--- config.mk ---
export PLATFORM = asap7
export DESIGN_NAME = mu0_control
export DESIGN_NICKNAME = d
export VERILOG_FILES = /design/src/rtl/mu0_control.sv
export SDC_FILE = /design/constraint.sdc
export NUM_CORES = 1
export LEC_CHECK = 0
export BUFFER_PORTS_ARGS = -buffer_cell BUFx3_ASAP7_75t_R
export CAP_MARGIN = 25
export CORE_AREA = 1 1 5.1 5.3
export CORNER = TC
export DETAILED_ROUTE_END_ITERATION = 16
export DIE_AREA = 0 0 6.1 6.3
export PLACE_DENSITY_LB_ADDON = 0.12
export SYNTH_ARGS = -nofsm -noshare
export SYNTH_HDL_FRONTEND = slang
export SYNTH_SLANG_ARGS = --single-unit
--- constraint.sdc ---
# times in ps, capacitances in fF
create_clock -name Clk -period 150 [get_ports Clk]
set_clock_uncertainty 5 [all_clocks]
set_input_delay 15 -clock Clk [delete_from_list [all_inputs] [get_ports Clk]]
set_output_delay 15 -clock Clk [all_outputs]
set_load 2 [all_outputs]
--- src/rtl/mu0_control.sv ---
// MU0 control unit: three-state fetch/execute sequencer driving the datapath
// selects, register load enables and the memory handshake.
module mu0_control #(
   parameter bit HALT_ON_ILLEGAL = 1'b0
) (
   input  logic       Clk,
   input  logic       Reset,
   input  logic [3:0] F,
   input  logic       N,
   input  logic       Z,
   input  logic       Mem_rdy,
   output logic       X_sel,
   output logic       Y_sel,
   output logic       Addr_sel,
   output logic [1:0] ALU_fs,
   output logic       PC_En,
   output logic       IR_En,
   output logic       Acc_En,
   output logic       MEMrq,
   output logic       RnW,
   output logic       Halted
);

   typedef enum logic [1:0] {
      S_FETCH   = 2'd0,
      S_EXECUTE = 2'd1,
      S_HALTED  = 2'd2
   } state_e;

   localparam logic [1:0] FS_Y    = 2'b00;
   localparam logic [1:0] FS_ADD  = 2'b01;
   localparam logic [1:0] FS_INC  = 2'b10;
   localparam logic [1:0] FS_SUB  = 2'b11;

   localparam logic [3:0] OP_LDA = 4'h0;
   localparam logic [3:0] OP_STA = 4'h1;
   localparam logic [3:0] OP_ADD = 4'h2;
   localparam logic [3:0] OP_SUB = 4'h3;
   localparam logic [3:0] OP_JMP = 4'h4;
   localparam logic [3:0] OP_JGE = 4'h5;
   localparam logic [3:0] OP_JNE = 4'h6;
   localparam logic [3:0] OP_STP = 4'h7;

   typedef struct packed {
      logic       x_sel;
      logic       y_sel;
      logic       addr_sel;
      logic [1:0] alu_fs;
      logic       pc_en;
      logic       ir_en;
      logic       acc_en;
      logic       memrq;
      logic       rnw;
      logic       halted;
   } ctl_t;

   state_e state_q, state_d;
   ctl_t   ctl;
   logic   br_taken;

   assign br_taken = (F == OP_JMP) || ((F == OP_JGE) && !N) || ((F == OP_JNE) && !Z);

   always_comb begin
      ctl     = '0;
      state_d = state_q;
      case (state_q)
         S_FETCH: begin
            // PC increments through the ALU while the instruction is read
            ctl.addr_sel = 1'b0;
            ctl.memrq    = 1'b1;
            ctl.rnw      = 1'b1;
            ctl.x_sel    = 1'b1;
            ctl.alu_fs   = FS_INC;
            ctl.ir_en    = Mem_rdy;
            ctl.pc_en    = Mem_rdy;
            if (Mem_rdy) state_d = S_EXECUTE;
         end
         S_EXECUTE: begin
            case (F)
               OP_LDA, OP_ADD, OP_SUB: begin
                  ctl.addr_sel = 1'b1;
                  ctl.memrq    = 1'b1;
                  ctl.rnw      = 1'b1;
                  ctl.y_sel    = 1'b0;
                  ctl.x_sel    = 1'b0;
                  ctl.alu_fs   = (F == OP_ADD) ? FS_ADD :
                                 (F == OP_SUB) ? FS_SUB : FS_Y;
                  ctl.acc_en   = Mem_rdy;
                  if (Mem_rdy) state_d = S_FETCH;
               end
               OP_STA: begin
                  ctl.addr_sel = 1'b1;
                  ctl.memrq    = 1'b1;
                  ctl.rnw      = 1'b0;
                  ctl.x_sel    = 1'b0;
                  if (Mem_rdy) state_d = S_FETCH;
               end
               OP_JMP, OP_JGE, OP_JNE: begin
                  // untaken branch leaves every output low for one cycle
                  if (br_taken) begin
                     ctl.y_sel  = 1'b1;
                     ctl.alu_fs = FS_Y;
                     ctl.pc_en  = 1'b1;
                  end
                  state_d = S_FETCH;
               end
               OP_STP: state_d = S_HALTED;
               default: state_d = HALT_ON_ILLEGAL ? S_HALTED : S_FETCH;
            endcase
         end
         S_HALTED: begin
            ctl.halted = 1'b1;
            state_d    = S_HALTED;
         end
         default: state_d = S_FETCH;
      endcase
      if (Reset) begin
         ctl     = '0;
         ctl.rnw = 1'b1;
      end
   end

   always_ff @(posedge Clk) begin
      if (Reset) state_q <= S_FETCH;
      else       state_q <= state_d;
   end

   assign X_sel    = ctl.x_sel;
   assign Y_sel    = ctl.y_sel;
   assign Addr_sel = ctl.addr_sel;
   assign ALU_fs   = ctl.alu_fs;
   assign PC_En    = ctl.pc_en;
   assign IR_En    = ctl.ir_en;
   assign Acc_En   = ctl.acc_en;
   assign MEMrq    = ctl.memrq;
   assign RnW      = ctl.rnw;
   assign Halted   = ctl.halted;

endmodule

**Word level (Yosys, flattened, before mapping)**

Cells that the tools add are included.

- Register bits after elaboration: 2
- Bits of input ports: 9
- Output and inout bits: 11
- Logic and storage cells: 46

- Equality and inequality tests: 11
- Muxes and demuxes: 22
- Reductions and logical operators: 12

Operators with widths:

| operator | number |
|---|---|
| 4-bit by 3-bit == test with 1-bit output, second input constant | 4 |
| 2-bit one-hot mux with 2 select lines | 4 |
| 1-bit two-way mux | 11 |
| 11-bit two-way mux | 1 |
| 4-bit by 2-bit == test with 1-bit output, second input constant | 2 |
| 2-bit two-way mux | 4 |
| 4-bit one-hot mux with 2 select lines | 1 |
| 2-bit one-hot mux with 3 select lines | 1 |
| 3-bit OR reduction | 2 |
| 4-bit by 1-bit == test with 1-bit output, second input constant | 1 |
| 4-bit logical NOT | 1 |
| 4-bit OR reduction | 1 |
| 3-bit inequality test, second input constant | 1 |
| 2-bit by 1-bit == test with 1-bit output, second input constant | 1 |
| 2-bit == test, second input constant | 1 |
| 1-bit logical AND | 2 |
| 1-bit logical NOT | 2 |
| 2-bit logical NOT | 1 |
| 1-bit logical OR | 2 |
| 2-bit inequality test, second input constant | 1 |
| 2-bit AND reduction | 1 |

**Logic depth before layout (Yosys ltp)**

Gate-level depths: netlist of the first run.

- Depth after elaboration: 8
- Depth in mapped cells: 4
- Gate-level depth less buffers: 3

**Worst setup path before layout of the first run**

OpenSTA, ideal clock, no wires.

- Path kind: register -> output
- Start point: register state_q[0]
- End point: output port Acc_En
- Arrival: 158.0 ps
- Data required time: 130.0 ps
- Slack: -28.0 ps
- Stages on the path, launching flop included: 5
- Buffers on the path: 1
- Path through: DFFHQNx1 BUFx6f NOR2x2 AND4x2 OA211x2

- Cells in the longest elaborated chain, start to end: 3

Ends and longest elaborated chain:

| what | line | RTL |
|---|---|---|
| from (decl) | 57 | `state_e state_q, state_d;` |
| from (signal assigned) | 125 | `else state_q <= state_d;` |
| 2-bit by 1-bit == test with 1-bit output | 66 | `case (state_q)` |
| 1-bit two-way mux | 66 |  |
| 11-bit two-way mux | 117 | `if (Reset) begin` |
| to (decl) | 18 | `output logic Acc_En,` |

No other way between the ends.

**Final worst setup path of the first run**

Same ends and word-level chain as after synthesis.

==> results of run 1 <==
[per-layer routing]
metal / GRT usage, % / part of all wire [%] / wire length, µm / vias up
M1: - / - / - / 192
M3: 6.83 / 46 / 52 / 30
M2: 5.70 / 34 / 38 / 228
M4: 3.21 / 12 / 13 / 9
M7: 0 / 0 / 0 / -
M5: 2.07 / 6.3 / 7 / 0
M6: 0 / 0 / 0 / 0
[metrics by stage]
step,power (mW),std cells
3_3_place_gp,0.0548,90
5_1_grt,0.0941,99
6_report,0.0909,99
2_1_floorplan,0.0370,35
4_1_cts,0.0867,97
3_5_place_dp,0.0547,90
[final timing paths]
| check | startpoint | to | slack [ps] | cells past startpoint |
|---|---|---|---|---|
| max | state_q[0] | Acc_En | -72 | 5 |
| min | Reset | state_q[1] | 8 | 3 |
| max reg2reg | state_q[0] | state_q[1] | -45 | 5 |
| min reg2reg | state_q[0] | state_q[0] | 82 | 3 |
[power by group through the flow]
stage / combinational, mW / sequential (mW) / clock [mW]
3_5_place_dp: 0.0370 / 0.0177 / 0
2_1_floorplan: 0.0193 / 0.0176 / 0
5_1_grt: 0.0468 / 0.0174 / 0.0299
6_report: 0.0449 / 0.0174 / 0.0286
4_1_cts: 0.0402 / 0.0174 / 0.0291
3_3_place_gp: 0.0372 / 0.0177 / 0
[synth_stat cells]
cell / count
AO32x1: 1
OAI21x1: 1
OR5x2: 1
OA211x2: 2
AO21x1: 4
AOI211x1: 1
AND3x4: 1
INVx1: 6
NOR2x1: 1
BUFx6f: 1
DFFHQNx1: 2
OR3x1: 1
AND4x2: 2
OA21x2: 1
NAND2x1: 2
AND2x2: 5
AND3x1: 2
NOR2x2: 1
[repair_timing]
action,CTS,global route
setup buffers,4,2
endpoints found under the setup margin,13,13
pin swaps,4,2
resized for setup,4,8
[worst max-delay path: stages, from the launching register on]
cell and delay (ps):
DFFHQNx1 50, BUFx6f 23, NOR2x2 11, AND4x2 38, OA211x2 30, BUFx6f 17
[cell families (layout without fill, tap and decap cells)]
family	count (synthesis)	in the layout	share of synthesized area, %
simple gates	16	16	44.6
flops	2	2	15.5
compound gates	10	10	29.1
buf+inv	7	41	10.9
[final cells by class]
| type | count | area share (%) |
|---|---|---|
| flip-flops and latches | 2 | 7.16 |
| multi-input cells | 26 | 36.1 |
| inverters | 6 | 3.22 |
| repair buffers | 32 | 40.1 |
| clock buffers | 3 | 2.68 |
| well taps | 30 | 10.7 |
==> flow_metrics.env, run 1 <==
export IMPL_status="finished, violations left"
export IMPL_failed_checks="negative setup slack"
export IMPL_grtUsageTotal_pct=3.59
export IMPL_ant_nets=0
export IMPL_vias_per_cell=4.64
export IMPL_worst_slew_pin_slew_ps=48.7
export IMPL_ir_drop_v=0.00338
export IMPL_wire_per_inst_um=1.13
export IMPL_synth_area_leader_cell="DFFHQNx1"
export IMPL_grt_pass1_wl_um=171
export IMPL_cts_path_max_buffers=2
export IMPL_synthToLayoutAreaGrowth_pct=117
export IMPL_comb_power_share_pct=49.4
export IMPL_syn_area_per_cell_um2=0.107
export IMPL_wirelength_um=112
export IMPL_utilization_pct=49.7
export IMPL_synthesis_nets=44
export IMPL_drt_pass1_iterations=2
export IMPL_vias=459
export IMPL_clk_latency_ps=33
export IMPL_cts_buffers=3
export IMPL_finalHoldViolCount=0
export IMPL_portBuffers=19
export IMPL_max_freq_mhz=4500
export IMPL_critPathMaxFanout=4
export IMPL_antenna_cells=0
export IMPL_fin_area_um2=8.15
export IMPL_drive_gt1_share_pct=69.6
export IMPL_die_w_um=6.10
export IMPL_crit_path_end_kind="output pin"
export IMPL_initial_core_util_pct=22.9
export IMPL_ys_types=18
export IMPL_power_density_nw_per_um2=11200
export IMPL_layout_min_cycle_time_ps=222
export IMPL_holdWs_ps=7.61
export IMPL_cts_sinks=2
export IMPL_final_nets=80
export IMPL_ys_warn_count=1
export IMPL_timing_final_ws_setup_ps=-72.1
export IMPL_fillCellCount=92
export IMPL_yosysSeqAreaShare_pct=15.5
export IMPL_dp_hpwl_um=88.1
export IMPL_setup_violations=13
export IMPL_post_route_period_util_pct=148
export IMPL_tns_ps=-752
export IMPL_die_y_um=6.30
export IMPL_max_cap_violations=0
export IMPL_p_int_mw=0.0640
export IMPL_p_switching_mw=0.0269
export IMPL_die_area_um2=38.4
export IMPL_pwr_share_clk_pct=31.5
export IMPL_htreeDepth=1
export IMPL_grt_ovfl_total=0
export IMPL_place_area_um2=6.88
export IMPL_cts_root_buffer_cell="BUFx2"
export IMPL_netlist_instances=35
export IMPL_cp_data_required_time_ps=130
export IMPL_core_area_um2=16.4
export IMPL_multiInputGateArea_um2=2.95
export IMPL_grt_pass1_vias=472
export IMPL_drtIter0Drc=7
export IMPL_grt_max_degree=8
export IMPL_netlist_area_um2=3.76
export IMPL_detailedPlace_worstSlack_ps=-40.0
export IMPL_swShare_pct=29.6
export IMPL_sequentialPowerShare_pct=19.1
export IMPL_num_io_pins=20
export IMPL_critPathArrivalTime_ps=202
export IMPL_drv_slew=0
export IMPL_cts_tree="built"
export IMPL_rsz0062_at_grt="true"
export IMPL_slew_headroom_pct=84.8
export IMPL_min_path_type="in -> reg"
export IMPL_drc=0
export IMPL_netlist_top_cells_area="DFFHQNx1, AND2x2, AO21x1"
export IMPL_largestRegisters="state_q (2)"
export IMPL_regMostFlops="state_q"
export IMPL_final_common_cell="BUFx3"
export IMPL_regArea_um2=0.583
export IMPL_startpoint_type="flip-flop"
export IMPL_most_common_layout_cells="BUFx3, BUFx6f, INVx1, AO21x1"
export IMPL_hold_buffers=0
export IMPL_synth_top_area_share_pct=15.5
export IMPL_cts_reportedPaths_clkPinSlew_ps=8
export IMPL_yosys_register_bits=2
export IMPL_gp_congestion=0.477
export IMPL_critical_path_class="reg -> out"
export IMPL_fp_row_count=15
export IMPL_leakage_nw=9.46
export IMPL_largest_reg_flops=2
(Power assumes the default switching activity.)
==> inputs of run 2 (changes only) <==
--- a/config.mk
+++ b/config.mk
@@ -13,4 +13,5 @@
 export DIE_AREA = 0 0 6.1 6.3
 export PLACE_DENSITY_LB_ADDON = 0.12
+export SKIP_CTS_REPAIR_TIMING = 1
 export SYNTH_ARGS = -nofsm -noshare
 export SYNTH_HDL_FRONTEND = slang
--- a/constraint.sdc
+++ b/constraint.sdc
@@ -4,3 +4,3 @@
 set_input_delay 15 -clock Clk [delete_from_list [all_inputs] [get_ports Clk]]
 set_output_delay 15 -clock Clk [all_outputs]
-set_load 2 [all_outputs]
+set_load 10 [all_outputs]
==> flow_metrics.env, run 2 (synthesis gave the netlist of run 1 again) <==
export IMPL_largestRegisters="state_q (2)"
export IMPL_die_y_um=6.30
export IMPL_die_w_um=6.10
export IMPL_drt_pass1_iterations=2
export IMPL_p_int_mw=0.0714
export IMPL_layout_min_cycle_time_ps=229
export IMPL_die_area_um2=38.4
export IMPL_setup_violations=13
export IMPL_wirelength_um=115
export IMPL_grt_max_degree=8
export IMPL_failed_checks="negative setup slack"
export IMPL_fin_cells=97
export IMPL_sequentialPowerShare_pct=16.1
export IMPL_cts_root_buffer_cell="BUFx2"
export IMPL_min_path_type="in -> reg"
export IMPL_cts_reportedPaths_clkPinSlew_ps=8
export IMPL_p_switching_mw=0.0414
export IMPL_drive_gt1_share_pct=74.6
export IMPL_comb_power_share_pct=58.5
export IMPL_regMostFlops="state_q"
export IMPL_wire_per_inst_um=1.19
export IMPL_cts_tree="built"
export IMPL_slowest_stage="DFFHQNx1"
export IMPL_most_common_layout_cells="BUFx3, BUFx6f, INVx1, BUFx12f"
export IMPL_ir_drop_v=0.00237
export IMPL_vias_per_cell=4.61
export IMPL_fp_row_count=15
export IMPL_portBuffers=19
export IMPL_dp_hpwl_um=95.3
export IMPL_max_freq_mhz=4360
export IMPL_initial_core_util_pct=22.9
export IMPL_final_nets=78
export IMPL_synthToLayoutAreaGrowth_pct=137
export IMPL_critical_path_class="reg -> out"
export IMPL_cp_data_required_time_ps=130
export IMPL_drtIter0Drc=4
export IMPL_grt_pass1_wl_um=181
export IMPL_cpPeakStageDelay_ps=64
export IMPL_grt_ovfl_total=0
export IMPL_gp_congestion=0.495
export IMPL_drv_slew=0
export IMPL_critPathArrivalTime_ps=209
export IMPL_critPathMaxFanout=4
export IMPL_fillCellCount=102
export IMPL_tns_ps=-815
export IMPL_utilization_pct=54.3
export IMPL_core_area_um2=16.4
export IMPL_swShare_pct=36.7
export IMPL_leakage_nw=11.1
export IMPL_cts_buffers=3
export IMPL_crit_path_end_kind="output pin"
export IMPL_antenna_cells=0
export IMPL_status="finished, violations left"
export IMPL_max_cap_violations=0
export IMPL_final_common_cell="BUFx3"
export IMPL_grtUsageTotal_pct=3.85
export IMPL_grt_pass1_vias=420
export IMPL_crit_buf_inv=1
export IMPL_detailedPlace_worstSlack_ps=-49.3
export IMPL_critPathTopFamily="flip-flops"
export IMPL_vias=447
export IMPL_ant_nets=0
export IMPL_num_io_pins=20
export IMPL_power_density_nw_per_um2=12700
export IMPL_timing_final_ws_setup_ps=-79.4
export IMPL_crit_chain="AND2x2 -> AND3x4 -> AO21x2 -> BUFx6f"
export IMPL_cts_path_max_buffers=2
export IMPL_finalHoldViolCount=0
export IMPL_largest_reg_flops=2
export IMPL_cts_sinks=2
export IMPL_slew_headroom_pct=85.7
export IMPL_htreeDepth=1
export IMPL_drc=0
export IMPL_rsz0062_at_grt="true"
export IMPL_startpoint_type="flip-flop"
export IMPL_clk_latency_ps=33
export IMPL_dp_cells=90
export IMPL_worst_slew_pin_slew_ps=45.8
export IMPL_post_route_period_util_pct=153
export IMPL_pwr_share_clk_pct=25.4
[run 2: cell types whose count changed in the layout (fill, tap and decap cells not counted)]
cell | previous run | this run
BUFx3 | 23 | 18
AO21x1 | 4 | 2
AO21x2 | 0 | 2
BUFx12f | 0 | 4
AND3x1 | 2 | 0
BUFx4f | 2 | 1
AND3x4 | 1 | 3
[run 2: power groups by stage]
stage | sequential, mW | combinational (mW) | clock, mW
2_1_floorplan | 0.0176 | 0.0351 | 0
3_3_place_gp | 0.0183 | 0.0523 | 0
3_5_place_dp | 0.0183 | 0.0520 | 0
4_1_cts | 0.0181 | 0.0521 | 0.0292
5_1_grt | 0.0181 | 0.0677 | 0.0307
6_report | 0.0181 | 0.0660 | 0.0286
[run 2: final timing paths]
check             startpoint          to  slack (ps)  depth (start not counted)
setup / recovery  state_q[0]       PC_En         -79                          4
hold / removal         Reset  state_q[1]           7                          3
setup reg to reg  state_q[0]  state_q[1]         -48                          4
hold reg to reg   state_q[0]  state_q[0]          81                          2
[run 2: layer usage]
layer,global-route usage [%],wire length (µm),vias up
M1,-,-,188
M2,7.37,45,228
M3,5.78,45,23
M4,4.01,16,8
M5,2.39,7,0
M6,0,0,0
M7,0,0,-
[run 2: worst reg2reg max path, stage by stage, from the launching register on]
cell and delay [ps]:
DFFHQNx1 64, BUFx3 31, BUFx6f 17, OR5x2 49, AOI211x1 16
[run 2: metrics by stage]
stage,power (mW),cell area (µm²),hold WS [ps]
floorplan,0.0527,4.10,5.69
global placement,0.0706,7.10,42.4
detailed placement,0.0704,7.10,42.6
CTS,0.0994,7.32,7.27
global route,0.117,8.91,7.00
finish,0.113,8.91,7.21
[run 2: cell type report]
type / instances / area [µm²] / share of cell area, %
tap: 30 / 0.875 / 9.82
timing repair buffer: 30 / 3.76 / 42.2
inverter: 6 / 0.262 / 2.95
sequential: 2 / 0.583 / 6.55
clock buffer: 3 / 0.219 / 2.45
multi-input combinational: 26 / 3.21 / 36.0
